### config.mk
export PLATFORM = ihp-sg13g2
export DESIGN_NAME = multiply_accumulate_unit_flat
export DESIGN_NICKNAME = d
export VERILOG_FILES = /design/src/rtl/multiply_accumulate_unit_pkg.sv /design/src/rtl/multiply_accumulate_unit_if.sv /design/src/rtl/multiply_accumulate_unit_conditional_negate.sv /design/src/rtl/multiply_accumulate_unit.sv /design/src/flat_wrapper.sv
export SDC_FILE = /design/constraint.sdc
export NUM_CORES = 1
export LEC_CHECK = 0
export BUFFER_PORTS_ARGS = -buffer_cell sg13g2_buf_2
export CORE_MARGIN = 22
export CORE_UTILIZATION = 60
export CTS_CLUSTER_DIAMETER = 200
export DETAILED_ROUTE_END_ITERATION = 7
export GPL_TIMING_DRIVEN = 0
export PLACE_DENSITY = 0.8
export SLEW_MARGIN = 20
export SYNTH_ARGS = -nofsm -noshare
export SYNTH_HDL_FRONTEND = slang
export SYNTH_SLANG_ARGS = --single-unit
### constraint.sdc
create_clock -name clk -period 11.95 [get_ports clk]
set_clock_uncertainty 0.1 [all_clocks]
set_input_delay 3.585 -clock clk [delete_from_list [all_inputs] [get_ports clk]]
set_output_delay 3.585 -clock clk [all_outputs]
set_load 0.05 [all_outputs]
### src/rtl/multiply_accumulate_unit_pkg.sv
// ----------------------------------------------------------------------------
// multiply_accumulate_unit_pkg: opcodes, state encoding, iteration-count helper
// Revision: 1.0
// ----------------------------------------------------------------------------
`default_nettype none

package multiply_accumulate_unit_pkg;

  localparam logic [3:0] OP_MUL   = 4'b0000;
  localparam logic [3:0] OP_MLA   = 4'b0001;
  localparam logic [3:0] OP_UMULL = 4'b0100;
  localparam logic [3:0] OP_UMLAL = 4'b0101;
  localparam logic [3:0] OP_SMULL = 4'b0110;
  localparam logic [3:0] OP_SMLAL = 4'b0111;

  typedef enum logic [1:0] {
    ST_IDLE = 2'd0,
    ST_CALC = 2'd1,
    ST_ACC  = 2'd2,
    ST_DONE = 2'd3
  } state_e;

  function automatic int calc_iters(input int width, input int bits_per_cycle);
    return width / bits_per_cycle;
  endfunction

  function automatic logic opcode_is_legal(input logic [3:0] op);
    return (op == OP_MUL)   || (op == OP_MLA)   ||
           (op == OP_UMULL) || (op == OP_UMLAL) ||
           (op == OP_SMULL) || (op == OP_SMLAL);
  endfunction

endpackage

`default_nettype wire

### src/rtl/multiply_accumulate_unit_if.sv
// ----------------------------------------------------------------------------
// multiply_accumulate_unit_if: request/result bundle of the MAC unit
// Revision: 1.0
// ----------------------------------------------------------------------------
`default_nettype none

interface multiply_accumulate_unit_if #(
  parameter int WIDTH = 32
);
  logic                   start;
  logic                   flush;
  logic [3:0]             opcode;
  logic [WIDTH-1:0]       a;
  logic [WIDTH-1:0]       b;
  logic [WIDTH-1:0]       c;
  logic [WIDTH-1:0]       d;
  logic                   ready;
  logic                   done;
  logic [2*WIDTH-1:0]     result;
  logic                   n_flag;
  logic                   z_flag;
  logic                   illegal;

  modport master (
    output start, flush, opcode, a, b, c, d,
    input  ready, done, result, n_flag, z_flag, illegal
  );

  modport slave (
    input  start, flush, opcode, a, b, c, d,
    output ready, done, result, n_flag, z_flag, illegal
  );
endinterface

`default_nettype wire

### src/rtl/multiply_accumulate_unit_conditional_negate.sv
// ----------------------------------------------------------------------------
// conditional_negate: two's-complement negation when en is high
// Revision: 1.0
// ----------------------------------------------------------------------------
`default_nettype none

module conditional_negate #(
  parameter int WIDTH = 32
) (
  input  logic [WIDTH-1:0] din,
  input  logic             en,
  output logic [WIDTH-1:0] dout
);
  assign dout = en ? (~din + WIDTH'(1)) : din;
endmodule

`default_nettype wire

### src/rtl/multiply_accumulate_unit.sv
// ----------------------------------------------------------------------------
// multiply_accumulate_unit: iterative shift-add multiplier with accumulate
// Revision: 1.0
// ----------------------------------------------------------------------------
`default_nettype none

module multiply_accumulate_unit
  import multiply_accumulate_unit_pkg::*;
#(
  parameter int WIDTH          = 32,
  parameter int BITS_PER_CYCLE = 1
) (
  input  logic                      clk,
  input  logic                      rst_n,
  multiply_accumulate_unit_if.slave bus
);
  localparam int N     = calc_iters(WIDTH, BITS_PER_CYCLE);
  localparam int CNT_W = (N > 1) ? $clog2(N) : 1;
  localparam int PW    = 2 * WIDTH;

  state_e             state_q, state_d;
  logic [CNT_W-1:0]   cnt_q, cnt_d;
  logic [PW-1:0]      mcand_q, mcand_d;
  logic [WIDTH-1:0]   mplier_q, mplier_d;
  logic [PW-1:0]      prod_q, prod_d;
  logic [PW-1:0]      acc_q, acc_d;
  logic [PW-1:0]      pend_q, pend_d;
  logic               neg_q, neg_d;
  logic               long_q, long_d;
  logic               illegal_op_q, illegal_op_d;
  logic [PW-1:0]      result_q, result_d;
  logic               n_q, n_d;
  logic               z_q, z_d;
  logic               illegal_q, illegal_d;

  logic               w_legal, w_signed_op, w_done, w_pend_n, w_pend_z;
  logic [WIDTH-1:0]   w_mag_a, w_mag_b;
  logic [PW-1:0]      w_prod_fixed, w_partial, w_add_x, w_add_y, w_sum;

  assign w_legal     = opcode_is_legal(bus.opcode);
  assign w_signed_op = bus.opcode[2] & bus.opcode[1];

  conditional_negate #(.WIDTH(WIDTH)) u_neg_a (
    .din(bus.a), .en(w_signed_op & bus.a[WIDTH-1]), .dout(w_mag_a)
  );
  conditional_negate #(.WIDTH(WIDTH)) u_neg_b (
    .din(bus.b), .en(w_signed_op & bus.b[WIDTH-1]), .dout(w_mag_b)
  );
  conditional_negate #(.WIDTH(PW)) u_neg_prod (
    .din(prod_q), .en(neg_q), .dout(w_prod_fixed)
  );

  // Multiple of the multiplicand selected by the low multiplier digit.
  always_comb begin
    w_partial = '0;
    for (int j = 0; j < BITS_PER_CYCLE; j++) begin
      if (mplier_q[j]) w_partial = w_partial + (mcand_q << j);
    end
  end

  // The one 2*WIDTH adder: partial-product accumulation in CALC,
  // sign-fixed product plus accumulator in ACC.
  assign w_add_x = (state_q == ST_ACC) ? w_prod_fixed : prod_q;
  assign w_add_y = (state_q == ST_ACC) ? acc_q : w_partial;
  assign w_sum   = w_add_x + w_add_y;

  assign w_pend_n = long_q ? pend_q[PW-1] : pend_q[WIDTH-1];
  assign w_pend_z = (pend_q == '0);

  always_comb begin
    state_d      = state_q;
    cnt_d        = cnt_q;
    mcand_d      = mcand_q;
    mplier_d     = mplier_q;
    prod_d       = prod_q;
    acc_d        = acc_q;
    pend_d       = pend_q;
    neg_d        = neg_q;
    long_d       = long_q;
    illegal_op_d = illegal_op_q;
    result_d     = result_q;
    n_d          = n_q;
    z_d          = z_q;
    illegal_d    = illegal_q;
    case (state_q)
      ST_IDLE: begin
        if (bus.start && !bus.flush) begin
          mcand_d      = {{WIDTH{1'b0}}, w_mag_a};
          mplier_d     = w_mag_b;
          prod_d       = '0;
          cnt_d        = '0;
          neg_d        = w_signed_op & (bus.a[WIDTH-1] ^ bus.b[WIDTH-1]);
          long_d       = bus.opcode[2];
          acc_d        = '0;
          if (bus.opcode[0]) begin
            acc_d = bus.opcode[2] ? {bus.c, bus.d} : {{WIDTH{1'b0}}, bus.c};
          end
          illegal_op_d = !w_legal;
          pend_d       = result_q;
          state_d      = w_legal ? ST_CALC : ST_DONE;
        end
      end
      ST_CALC: begin
        if (bus.flush) begin
          state_d = ST_IDLE;
        end else begin
          prod_d   = w_sum;
          mcand_d  = mcand_q << BITS_PER_CYCLE;
          mplier_d = mplier_q >> BITS_PER_CYCLE;
          cnt_d    = cnt_q + CNT_W'(1);
          if (cnt_q == CNT_W'(N - 1)) state_d = ST_ACC;
        end
      end
      ST_ACC: begin
        if (bus.flush) begin
          state_d = ST_IDLE;
        end else begin
          pend_d  = long_q ? w_sum : {{WIDTH{1'b0}}, w_sum[WIDTH-1:0]};
          state_d = ST_DONE;
        end
      end
      ST_DONE: begin
        state_d = ST_IDLE;
        // A flush here discards the finished op without touching visible state.
        if (!bus.flush) begin
          result_d  = pend_q;
          illegal_d = illegal_op_q;
          if (!illegal_op_q) begin
            n_d = w_pend_n;
            z_d = w_pend_z;
          end
        end
      end
      default: state_d = ST_IDLE;
    endcase
  end

  always_ff @(posedge clk) begin
    if (!rst_n) begin
      state_q      <= ST_IDLE;
      cnt_q        <= '0;
      mcand_q      <= '0;
      mplier_q     <= '0;
      prod_q       <= '0;
      acc_q        <= '0;
      pend_q       <= '0;
      neg_q        <= 1'b0;
      long_q       <= 1'b0;
      illegal_op_q <= 1'b0;
      result_q     <= '0;
      n_q          <= 1'b0;
      z_q          <= 1'b1;
      illegal_q    <= 1'b0;
    end else begin
      state_q      <= state_d;
      cnt_q        <= cnt_d;
      mcand_q      <= mcand_d;
      mplier_q     <= mplier_d;
      prod_q       <= prod_d;
      acc_q        <= acc_d;
      pend_q       <= pend_d;
      neg_q        <= neg_d;
      long_q       <= long_d;
      illegal_op_q <= illegal_op_d;
      result_q     <= result_d;
      n_q          <= n_d;
      z_q          <= z_d;
      illegal_q    <= illegal_d;
    end
  end

  assign w_done      = (state_q == ST_DONE) && !bus.flush;
  assign bus.ready   = (state_q == ST_IDLE);
  assign bus.done    = w_done;
  assign bus.result  = w_done ? pend_q : result_q;
  assign bus.n_flag  = (w_done && !illegal_op_q) ? w_pend_n : n_q;
  assign bus.z_flag  = (w_done && !illegal_op_q) ? w_pend_z : z_q;
  assign bus.illegal = w_done ? illegal_op_q : illegal_q;

endmodule

`default_nettype wire

### src/flat_wrapper.sv
// flat-port wrapper written by rule: the top's interface ports become plain ports
module multiply_accumulate_unit_flat import multiply_accumulate_unit_pkg::*;
#(
  parameter int WIDTH          = 32,
  parameter int BITS_PER_CYCLE = 1
)
  (clk, rst_n, bus_start, bus_flush, bus_opcode, bus_a, bus_b, bus_c, bus_d, bus_ready, bus_done, bus_result, bus_n_flag, bus_z_flag, bus_illegal);
  multiply_accumulate_unit_if #(.WIDTH(WIDTH)) bus_i ();
  input  logic clk;
  input  logic rst_n;
  input wire logic [$bits(bus_i.start)-1:0] bus_start;
  input wire logic [$bits(bus_i.flush)-1:0] bus_flush;
  input wire logic [$bits(bus_i.opcode)-1:0] bus_opcode;
  input wire logic [$bits(bus_i.a)-1:0] bus_a;
  input wire logic [$bits(bus_i.b)-1:0] bus_b;
  input wire logic [$bits(bus_i.c)-1:0] bus_c;
  input wire logic [$bits(bus_i.d)-1:0] bus_d;
  output wire logic [$bits(bus_i.ready)-1:0] bus_ready;
  output wire logic [$bits(bus_i.done)-1:0] bus_done;
  output wire logic [$bits(bus_i.result)-1:0] bus_result;
  output wire logic [$bits(bus_i.n_flag)-1:0] bus_n_flag;
  output wire logic [$bits(bus_i.z_flag)-1:0] bus_z_flag;
  output wire logic [$bits(bus_i.illegal)-1:0] bus_illegal;
  assign bus_i.start = bus_start;
  assign bus_i.flush = bus_flush;
  assign bus_i.opcode = bus_opcode;
  assign bus_i.a = bus_a;
  assign bus_i.b = bus_b;
  assign bus_i.c = bus_c;
  assign bus_i.d = bus_d;
  assign bus_ready = bus_i.ready;
  assign bus_done = bus_i.done;
  assign bus_result = bus_i.result;
  assign bus_n_flag = bus_i.n_flag;
  assign bus_z_flag = bus_i.z_flag;
  assign bus_illegal = bus_i.illegal;
  multiply_accumulate_unit #(.WIDTH(WIDTH), .BITS_PER_CYCLE(BITS_PER_CYCLE)) u_core (.clk(clk), .rst_n(rst_n), .bus(bus_i));
endmodule
==> results.sh, run 1 <==
export IMPL_setup_violations=0
export IMPL_syn_avg_cell_area_um2=13.3
export IMPL_synth_cells=3894
export IMPL_metal4_length_mm=19.1
export IMPL_metal2_length_mm=67.2
export IMPL_grt_overflow_total=0
export IMPL_drv_cap=0
export IMPL_power_frac_comb=0.099
export IMPL_synthFlopType="dfrbpq_1"
export IMPL_yosysWarnings=1
export IMPL_clkSinkCount=365
export IMPL_vias=31600
export IMPL_finalSetupTns_ns=0
export IMPL_p_sw_uw=613
export IMPL_switching_share=0.197
export IMPL_path_clk_slew_ns=0.02
export IMPL_coreArea_um2=85400
export IMPL_drt_total_wl_mm=157
export IMPL_cts_inserted_buffers=55
export IMPL_layout_nets=4911
export IMPL_clk_latency_ns=0.29
export IMPL_cts_setup_buffers=0
export IMPL_end_kind="output pin"
export IMPL_drc=0
export IMPL_drive_gt1_frac=0.0804
export IMPL_die_area_um2=114000
export IMPL_die_w_um=338
export IMPL_power_frac_seq=0.552
export IMPL_grt_use_total=0.176
export IMPL_first_pass_iters=5
export IMPL_fmax_mhz=111
export IMPL_grt_pass1_wl_mm=226
export IMPL_max_slew_margin_rel=0.787
export IMPL_htreeDepth=3
export IMPL_hold_violations=0
export IMPL_dp_final_hpwl_mm=129
export IMPL_drv_fanout=0
export IMPL_power_density_nw_per_um2=51.1
export IMPL_dr_first_iter_drc_count=2659
export IMPL_tightest_slew_ns=0.534
export IMPL_synth_distinct_cells=40
export IMPL_pwr_share_clk=0.349
export IMPL_path_class="in2out"
export IMPL_crit_start="bus_flush"
export IMPL_ir_drop_v=0.00243
export IMPL_io_pins=205
export IMPL_hold_class="reg2reg"
export IMPL_port_buffers=193
export IMPL_tap_cells=0
export IMPL_holdBufCountCts=0
export IMPL_first_global_vias=29700
export IMPL_post_drt_wl_per_cell_um=32.8
export IMPL_hold_start="u_core.acc_q[53]$_SDFFE_PN0P_"
export IMPL_arrival_ns=5.35
export IMPL_final_common_cell="buf_1"
export IMPL_leakage_nw=1830
export IMPL_ant_nets=0
export IMPL_status="complete, no violations"
export IMPL_placed_cells=4718
export IMPL_cts_resized=0
export IMPL_antenna_found_initial=0
export IMPL_cts_tree="built"
export IMPL_syn_area_um2=51800
export IMPL_fin_crit_ns=9.03
export IMPL_place_congestion=0.567
export IMPL_ys_seq_elements=365
export IMPL_clk_path_buf_depth=3
export IMPL_initial_core_util=0.607
export IMPL_crit_fanout=8
export IMPL_rsz0062_at_grt="false"
export IMPL_startpoint_type="primary input"
export IMPL_root_buffer="buf_16"
export IMPL_row_count=77
export IMPL_fin_crit_sh=0.756
export IMPL_die_h_um=338
export IMPL_p_int_mw=2.49
export IMPL_viasPerCell=6.61
export IMPL_routed_wl_metal3_mm=68.4
export IMPL_grt_max_degree=9
export IMPL_diodes=0
export IMPL_worstReg2RegStart="u_core.state_q[0]$_SDFFE_PN0P_"
export IMPL_area_delta_synth_final_pct=17.3
export IMPL_yosysSeqAreaShare=0.345
export IMPL_final_instance_count_excl_fill=4776
export IMPL_crit_required_ns=8.27
export IMPL_maxSlewViolCount=0
export IMPL_layout_common_cells="buf_1, nand2_1, nor2_1"
-- worst max-delay path: stages --
cell,delay (ns)
buf_1,0.13
inv_1,0.10
nand3_1,0.07
buf_1,0.18
buf_1,0.18
buf_1,0.25
buf_1,0.17
buf_1,0.24
mux2_1,0.27
buf_2,0.17
-- registers in the layout, summed over array words and instances, names as in the netlist --
signal / count
u_core.acc_q: 64
u_core.cnt_q: 5
u_core.illegal_op_q: 1
u_core.illegal_q: 1
u_core.long_q: 1
u_core.mcand_q: 64
u_core.mplier_q: 32
u_core.n_q: 1
u_core.neg_q: 1
u_core.pend_q: 64
u_core.prod_q: 64
u_core.result_q: 64
u_core.state_q: 2
u_core.z_q: 1
-- synth_stat cells, types with 70 or more instances --
library cell	instances	area [µm²]
a21oi_1	382	3470
a22oi_1	133	1440
and2_1	192	1740
buf_1	321	2330
dfrbpq_1	365	17900
inv_1	122	664
mux2_1	132	2400
nand2_1	476	3450
nand3_1	156	1420
nor2_1	392	2840
nor3_1	116	1050
o21ai_1	281	2550
xnor2_1	185	2690
xor2_1	70	1020
-- area by class of cell --
| class | count | area, µm² |
|---|---|---|
| clock buffer | 58 | 2610 |
| buffer | 426 | 3620 |
| sequential | 365 | 17900 |
| tie | 365 | 2650 |
| inverter | 123 | 671 |
| fill | 4352 | 24600 |
| timing repair buffer | 460 | 3690 |
| multi-input combinational | 2979 | 29600 |
-- final timing paths --
kind | to | slack [ns] | cells after the start
min reg2reg | u_core.acc_q[53]$_SDFFE_PN0P_ | 0.19 | 2
max | bus_result[0] | 2.92 | 10
max reg2reg | u_core.pend_q[63]$_SDFFE_PN0P_ | 4.99 | 36
min | u_core.acc_q[53]$_SDFFE_PN0P_ | 0.19 | 2
-- power by group through the flow --
stage / combinational, mW / sequential [mW] / clock, mW
after floorplan: 0.167 / 1.72 / 0
after global placement: 0.259 / 1.73 / 0
after detailed placement: 0.293 / 1.73 / 0
after CTS: 0.296 / 1.71 / 1.08
after global routing: 0.329 / 1.71 / 1.12
final: 0.308 / 1.71 / 1.08
-- metrics by stage --
step                power, mW  cell area (µm²)  utilization  hold WS (ns)  worst slack [ns]
floorplan                1.89            54400            -         0.172              3.54
global placement         1.98            56200        0.658         0.184              3.14
detailed placement       2.02            58100        0.681         0.186              2.93
CTS                      3.09            60700        0.712         0.193              2.93
global route             3.16            60700        0.712         0.210              2.78
finish                   3.11            60700        0.712         0.195              2.92
-- logic make-up (layout without fill, tap and decap cells) --
logic type	after synthesis	count (layout)	share of synthesized area
AO/OA/AOI/OAI	896	896	0.171
XOR/XNOR	255	255	0.0715
buffers and inverters	549	1067	0.0829
flip-flops	365	365	0.345
multiplexers	132	132	0.0462
other	1	365	0.000140
AND/OR/NAND/NOR	1696	1696	0.283
-- per-layer routing --
| layer | track usage | vias up | share of wire |
|---|---|---|---|
| Metal4 | 0.0350 | 99 | 0.12 |
| Metal3 | 0.277 | 2003 | 0.44 |
| Metal2 | 0.402 | 14500 | 0.43 |
| Metal1 | - | 15000 | - |
| Metal5 | 0.00605 | - | 0.013 |
No activity file was read; power rests on OpenSTA's default activity.
==> inputs of run 2 (changes only) <==
--- a/config.mk
+++ b/config.mk
@@ -5,13 +5,14 @@
 export SDC_FILE = /design/constraint.sdc
 export NUM_CORES = 1
 export LEC_CHECK = 0
+export ABC_AREA = 1
 export BUFFER_PORTS_ARGS = -buffer_cell sg13g2_buf_2
 export CORE_MARGIN = 22
 export CORE_UTILIZATION = 60
 export CTS_CLUSTER_DIAMETER = 200
 export DETAILED_ROUTE_END_ITERATION = 7
 export GPL_TIMING_DRIVEN = 0
-export PLACE_DENSITY = 0.8
+export PLACE_DENSITY = 0.82
 export SLEW_MARGIN = 20
 export SYNTH_ARGS = -nofsm -noshare
 export SYNTH_HDL_FRONTEND = slang
==> constraint.sdc (replaced) <==
create_clock -name clk -period 8.6 [get_ports clk]
set_clock_uncertainty 0.1 [all_clocks]
set_input_delay 2.58 -clock clk [delete_from_list [all_inputs] [get_ports clk]]
set_output_delay 2.58 -clock clk [all_outputs]
set_load 0.05 [all_outputs]
==> run 2 against run 1 <==
Design area decreased by 17%. Final cell count decreased by 16%. Routed wire length decreased by 31%. Highest routed layer unchanged. Worst setup slack got worse by 1.2 ns.
==> results.sh, run 2 <==
export IMPL_status="complete, no violations"
export IMPL_crit_start="bus_flush"
export IMPL_diodes=0
export IMPL_worstReg2RegStart="u_core.state_q[0]$_SDFFE_PN0P_"
export IMPL_fin_crit_ns=6.85
export IMPL_placed_cells=3935
export IMPL_coreArea_um2=69000
export IMPL_arrival_ns=4.17
export IMPL_hold_worst_slack_ns=0.203
export IMPL_fin_crit_sh=0.796
export IMPL_layout_common_cells="nand2_1, a21oi_1, buf_1"
export IMPL_ant_nets=0
export IMPL_syn_area_um2=42100
export IMPL_dr_first_iter_drc_count=2009
export IMPL_initial_core_util=0.610
export IMPL_drv_cap=0
export IMPL_holdBufCountCts=0
export IMPL_clkSinkCount=365
export IMPL_grt_overflow_total=0
export IMPL_drc=0
export IMPL_drive_gt1_frac=0.0839
export IMPL_die_w_um=309
export IMPL_yosysSeqAreaShare=0.425
export IMPL_end_kind="output pin"
export IMPL_grt_pass1_wl_mm=163
export IMPL_routed_wl_metal3_mm=46.1
export IMPL_tightest_slew_ns=0.407
export IMPL_antenna_found_initial=0
export IMPL_path_class="in2out"
export IMPL_post_drt_wl_per_cell_um=27.1
export IMPL_dp_final_hpwl_mm=89.7
export IMPL_vias=24400
export IMPL_clk_latency_ns=0.34
export IMPL_final_instance_count_excl_fill=3993
export IMPL_ir_drop_v=0.00256
export IMPL_whs_path_depth=2
export IMPL_leakage_nw=1430
export IMPL_fmax_mhz=146
export IMPL_yosys_area_top_type="dfrbpq_1"
export IMPL_hold_start="u_core.acc_q[37]$_SDFFE_PN0P_"
export IMPL_place_area_um2=47900
export IMPL_cts_setup_buffers=0
export IMPL_metal2_length_mm=51.9
export IMPL_htreeDepth=3
export IMPL_final_common_cell="nand2_1"
export IMPL_grt_max_degree=9
export IMPL_synth_area_leaders="dfrbpq_1, nand2_1, a21oi_1"
export IMPL_tap_cells=0
export IMPL_drv_fanout=0
export IMPL_synthFlopType="dfrbpq_1"
export IMPL_synth_distinct_cells=34
export IMPL_slowest_stage="buf_1"
export IMPL_row_count=69
export IMPL_viasPerCell=6.10
export IMPL_cts_inserted_buffers=55
export IMPL_first_global_vias=23300
export IMPL_maxUsedRoutingLayer="Metal5"
export IMPL_cpMostUsedCell="buf_1"
export IMPL_syn_avg_cell_area_um2=13.2
export IMPL_crit_required_ns=5.92
export IMPL_rrSetupSlack_ns=2.94
export IMPL_max_stage_delay_ns=0.24
export IMPL_rsz0062_at_grt="false"
export IMPL_die_area_um2=95400
export IMPL_layout_nets=4128
export IMPL_io_pins=205
export IMPL_synthTopCellsByCount="nand2_1, a21oi_1, dfrbpq_1"
export IMPL_cts_resized=0
export IMPL_drt_total_wl_mm=108
export IMPL_first_pass_iters=5
export IMPL_maxSlewViolCount=0
export IMPL_hold_class="reg2reg"
export IMPL_synth_cells=3182
export IMPL_area_delta_synth_final_pct=19.6
export IMPL_reg2regPathDepth=32
export IMPL_yosysWarnings=1
export IMPL_cts_tree="built"
export IMPL_port_buffers=201
export IMPL_path_cells="buf_1, nor3_1, buf_1, buf_1, buf_1, buf_1, buf_1, nand2_1, nand2_1, buf_2"
export IMPL_root_buffer="buf_8"
export IMPL_final_area_um2=50300
export IMPL_finalSetupTns_ns=0
export IMPL_metal4_length_mm=9.69
export IMPL_startpoint_type="primary input"
export IMPL_path_clk_slew_ns=0.03
export IMPL_hold_violations=0
export IMPL_die_h_um=309
export IMPL_setup_violations=0
export IMPL_grt_use_total=0.146
export IMPL_max_slew_margin_rel=0.838
export IMPL_power_density_nw_per_um2=84.5
export IMPL_place_congestion=0.549
export IMPL_netlist_area_leader_share=0.425
export IMPL_clk_path_buf_depth=3
export IMPL_ys_seq_elements=365
export IMPL_crit_fanout=8
export IMPL_power_total_mw=4.25
export IMPL_yosysMostFrequentCell="nand2_1"
run 2: kinds of logic after synthesis:
kind of cell	count (synthesis)	share of synthesized area
AND/OR/NAND/NOR	1299	0.247
flip-flops	365	0.425
AO/OA/AOI/OAI	855	0.191
buffers and inverters	490	0.0747
multiplexers	32	0.0138
other	1	0.000172
XOR/XNOR	140	0.0483
run 2: layer usage:
metal,track usage,up-vias
Metal4,0.0174,36
Metal3,0.223,1240
Metal2,0.360,11000
Metal5,0.000831,-
Metal1,-,12000
run 2: area by class of cell:
type	instances	area (µm²)
Inverter	271	1500
Timing Repair Buffer	389	3190
Tie cell	365	2650
Clock buffer	58	2410
Sequential cell	365	17900
Fill cell	3294	18600
Buffer	219	1640
Multi-Input combinational cell	2326	21100
run 2: final timing paths:
| check | endpoint |
|---|---|
| setup / recovery | bus_result[43] |
| hold / removal | u_core.acc_q[37]$_SDFFE_PN0P_ |
| setup reg to reg | u_core.pend_q[35]$_SDFFE_PN0P_ |
| hold reg to reg | u_core.acc_q[37]$_SDFFE_PN0P_ |
run 2: through the flow:
stage               worst slack [ns]   util
finish                          1.75  0.730
global route                    1.70  0.730
CTS                             1.81  0.730
detailed placement              1.84  0.695
global placement                2.04  0.675
floorplan                       2.45      -
run 2: worst max-delay path, delay by kind of cell:
family	cells	cell delay, ns
buffers and inverters	7	1.25
and+or+nand+nor	3	0.31
run 2: where the power goes:
group	switching, mW	internal (mW)
clock	0.508	0.892
sequential	0.0359	2.40
combinational	0.290	0.131
total	0.834	3.42
==> inputs of run 3 (changes only) <==
--- a/config.mk
+++ b/config.mk
@@ -5,14 +5,14 @@
 export SDC_FILE = /design/constraint.sdc
 export NUM_CORES = 1
 export LEC_CHECK = 0
-export ABC_AREA = 1
+export ABC_AREA = 0
 export BUFFER_PORTS_ARGS = -buffer_cell sg13g2_buf_2
 export CORE_MARGIN = 22
-export CORE_UTILIZATION = 60
+export CORE_UTILIZATION = 56
 export CTS_CLUSTER_DIAMETER = 200
 export DETAILED_ROUTE_END_ITERATION = 7
 export GPL_TIMING_DRIVEN = 0
-export PLACE_DENSITY = 0.82
+export PLACE_DENSITY = 0.79
 export SLEW_MARGIN = 20
 export SYNTH_ARGS = -nofsm -noshare
 export SYNTH_HDL_FRONTEND = slang
==> constraint.sdc (replaced) <==
create_clock -name clk -period 6.26 [get_ports clk]
set_clock_uncertainty 0.1 [all_clocks]
set_input_delay 1.878 -clock clk [delete_from_list [all_inputs] [get_ports clk]]
set_output_delay 1.878 -clock clk [all_outputs]
set_load 0.05 [all_outputs]
==> run 3 against run 2 <==
Sequential share of layout area is 6.1 points lower. Highest routed layer unchanged. Non-clock buffer count is 281 higher. Global-route usage grew 1.7 points. Count of clock-buffer cells in the layout unchanged. First-iteration DRC count up 48%. Utilization decreased by 6.8 points. Largest power group unchanged. Combinational power rose by 37%. Via count rose by 30%.
==> results.sh, run 3 (synthesis gave the netlist of run 1 again) <==
export IMPL_port_buffers=193
export IMPL_first_global_vias=29400
export IMPL_rrSetupSlack_ns=0.25
export IMPL_ir_drop_v=0.00256
export IMPL_reg2regPathDepth=38
export IMPL_place_area_um2=58100
export IMPL_die_h_um=348
export IMPL_status="complete, no violations"
export IMPL_htreeDepth=3
export IMPL_setup_violations=0
export IMPL_die_area_um2=121000
export IMPL_power_frac_seq=0.552
export IMPL_layout_common_cells="buf_1, nand2_1, nor2_1"
export IMPL_clkSinkCount=365
export IMPL_max_slew_margin_rel=0.791
export IMPL_crit_start="u_core.state_q[0]$_SDFFE_PN0P_"
export IMPL_drive_gt1_frac=0.0850
export IMPL_holdBufCountCts=0
export IMPL_row_count=80
export IMPL_max_stage_delay_ns=0.30
export IMPL_cts_inserted_buffers=55
export IMPL_fillers=4910
export IMPL_viasPerCell=6.62
export IMPL_clk_latency_ns=0.30
export IMPL_dp_final_hpwl_mm=129
export IMPL_crit_required_ns=6.33
export IMPL_cts_tree="built"
export IMPL_worstReg2RegStart="u_core.state_q[0]$_SDFFE_PN0P_"
export IMPL_initial_core_util=0.564
export IMPL_final_common_cell="buf_1"
export IMPL_final_instance_count_excl_fill=4779
export IMPL_power_frac_comb=0.097
export IMPL_place_congestion=0.556
export IMPL_drc=0
export IMPL_tap_cells=0
export IMPL_placed_cells=4718
export IMPL_ant_nets=0
export IMPL_cpMostUsedCell="buf_2"
export IMPL_pwr_share_clk=0.351
export IMPL_dr_first_iter_drc_count=2977
export IMPL_layout_nets=4914
export IMPL_tightest_slew_ns=0.524
export IMPL_fin_crit_sh=0.960
export IMPL_p_sw_mw=1.17
export IMPL_final_area_um2=60800
export IMPL_first_pass_iters=5
export IMPL_path_clk_slew_ns=0.03
export IMPL_path_class="reg2reg"
export IMPL_post_drt_wl_per_cell_um=32.6
export IMPL_vias=31600
export IMPL_grt_overflow_total=0
export IMPL_maxSlewViolCount=0
export IMPL_arrival_ns=6.08
export IMPL_fmax_mhz=166
export IMPL_p_int_mw=4.76
export IMPL_grt_pass1_wl_mm=225
export IMPL_grt_max_degree=9
export IMPL_leakage_nw=2220
export IMPL_root_buffer="buf_16"
export IMPL_switching_share=0.197
export IMPL_power_total_mw=5.93
export IMPL_rsz0062_at_grt="false"
export IMPL_hold_worst_slack_ns=0.196
export IMPL_clk_path_buf_depth=3
export IMPL_r2r_end="u_core.pend_q[60]$_SDFFE_PN0P_"
export IMPL_grt_use_total=0.163
export IMPL_drv_fanout=0
export IMPL_area_delta_synth_final_pct=17.4
export IMPL_coreArea_um2=91900
export IMPL_diodes=0
export IMPL_fin_crit_ns=6.01
export IMPL_io_pins=205
export IMPL_die_w_um=348
export IMPL_drv_cap=0
export IMPL_hold_class="reg2reg"
export IMPL_drt_total_wl_mm=156
export IMPL_end_kind="flip-flop"
export IMPL_startpoint_type="flip-flop"
export IMPL_utilization=0.662
export IMPL_crit_fanout=8
export IMPL_hold_violations=0
export IMPL_antenna_found_initial=0
export IMPL_endpoint="u_core.pend_q[60]$_SDFFE_PN0P_"
export IMPL_power_density_nw_per_um2=97.4
export IMPL_slowest_stage="a221oi_1"
==> run 3: cell types whose count changed in the layout (fill, tap and decap cells not counted), sizes merged, moves of 125 or more <==
cell   before  now
inv       271  123
buf       666  947
nand2     690  478
nor2      236  393
and2        8  192
a21oi     509  384
==> run 3: what timing repair did <==
action,4_1_cts,5_1_grt
pin swaps,0,6
setup endpoints to repair,10,10
setup buffers,0,3
gates resized for setup,9,15
==> run 3: critical path, delay by kind of cell, from the launching register on <==
kind / cells / cell delay (ns)
AND/OR/NAND/NOR: 9 / 0.94
AO/OA/AOI/OAI: 12 / 1.85
XOR/XNOR: 1 / 0.13
flip-flops: 1 / 0.20
multiplexers: 1 / 0.25
buffers and inverters: 15 / 2.37
==> run 3: worst min path at each step <==
stage	cells after the start	end	startpoint
floorplan	2	u_core.acc_q[43]$_SDFFE_PN0P_	u_core.acc_q[43]$_SDFFE_PN0P_
global placement	2	u_core.mcand_q[63]$_SDFFE_PN0P_	u_core.mcand_q[63]$_SDFFE_PN0P_
detailed placement	2	u_core.acc_q[54]$_SDFFE_PN0P_	u_core.acc_q[54]$_SDFFE_PN0P_
CTS	2	u_core.acc_q[54]$_SDFFE_PN0P_	u_core.acc_q[54]$_SDFFE_PN0P_
global route	2	u_core.mplier_q[2]$_SDFFE_PN0P_	u_core.mplier_q[2]$_SDFFE_PN0P_
finish	2	u_core.mplier_q[8]$_SDFFE_PN0P_	u_core.mplier_q[8]$_SDFFE_PN0P_
==> run 3: metrics by stage <==
stage | setup TNS [ns] | setup slack [ns]
3_3_place_gp | 0 | 0.871
5_1_grt | 0 | 0.0108
4_1_cts | 0 | 0.0386
3_5_place_dp | -2.69 | -0.405
6_report | 0 | 0.248
2_1_floorplan | 0 | 1.27
==> run 3: cell type report <==
| cell class | instances | area, µm² | area share |
|---|---|---|---|
| timing repair buffer | 463 | 3760 | 0.0618 |
| inverter | 123 | 671 | 0.0110 |
| sequential | 365 | 17900 | 0.294 |
| tie | 365 | 2650 | 0.0435 |
| buffer | 426 | 3620 | 0.0595 |
| multi-input combinational | 2979 | 29600 | 0.487 |
| clock buffer | 58 | 2610 | 0.0429 |
==> run 3: power by group through the flow <==
stage	clock network (mW)	logic (mW)	registers (mW)
2_1_floorplan	0	0.318	3.28
3_3_place_gp	0	0.487	3.29
3_5_place_dp	0	0.553	3.30
4_1_cts	2.07	0.556	3.27
5_1_grt	2.15	0.621	3.27
6_report	2.08	0.577	3.27
==> run 3: per-layer routing <==
metal | vias to the layer above | wire length [µm] | track usage
Metal5 | - | 861 | 0.00126
Metal4 | 85 | 18300 | 0.0258
Metal3 | 1994 | 68400 | 0.259
Metal2 | 14500 | 68100 | 0.380
Metal1 | 15000 | - | -
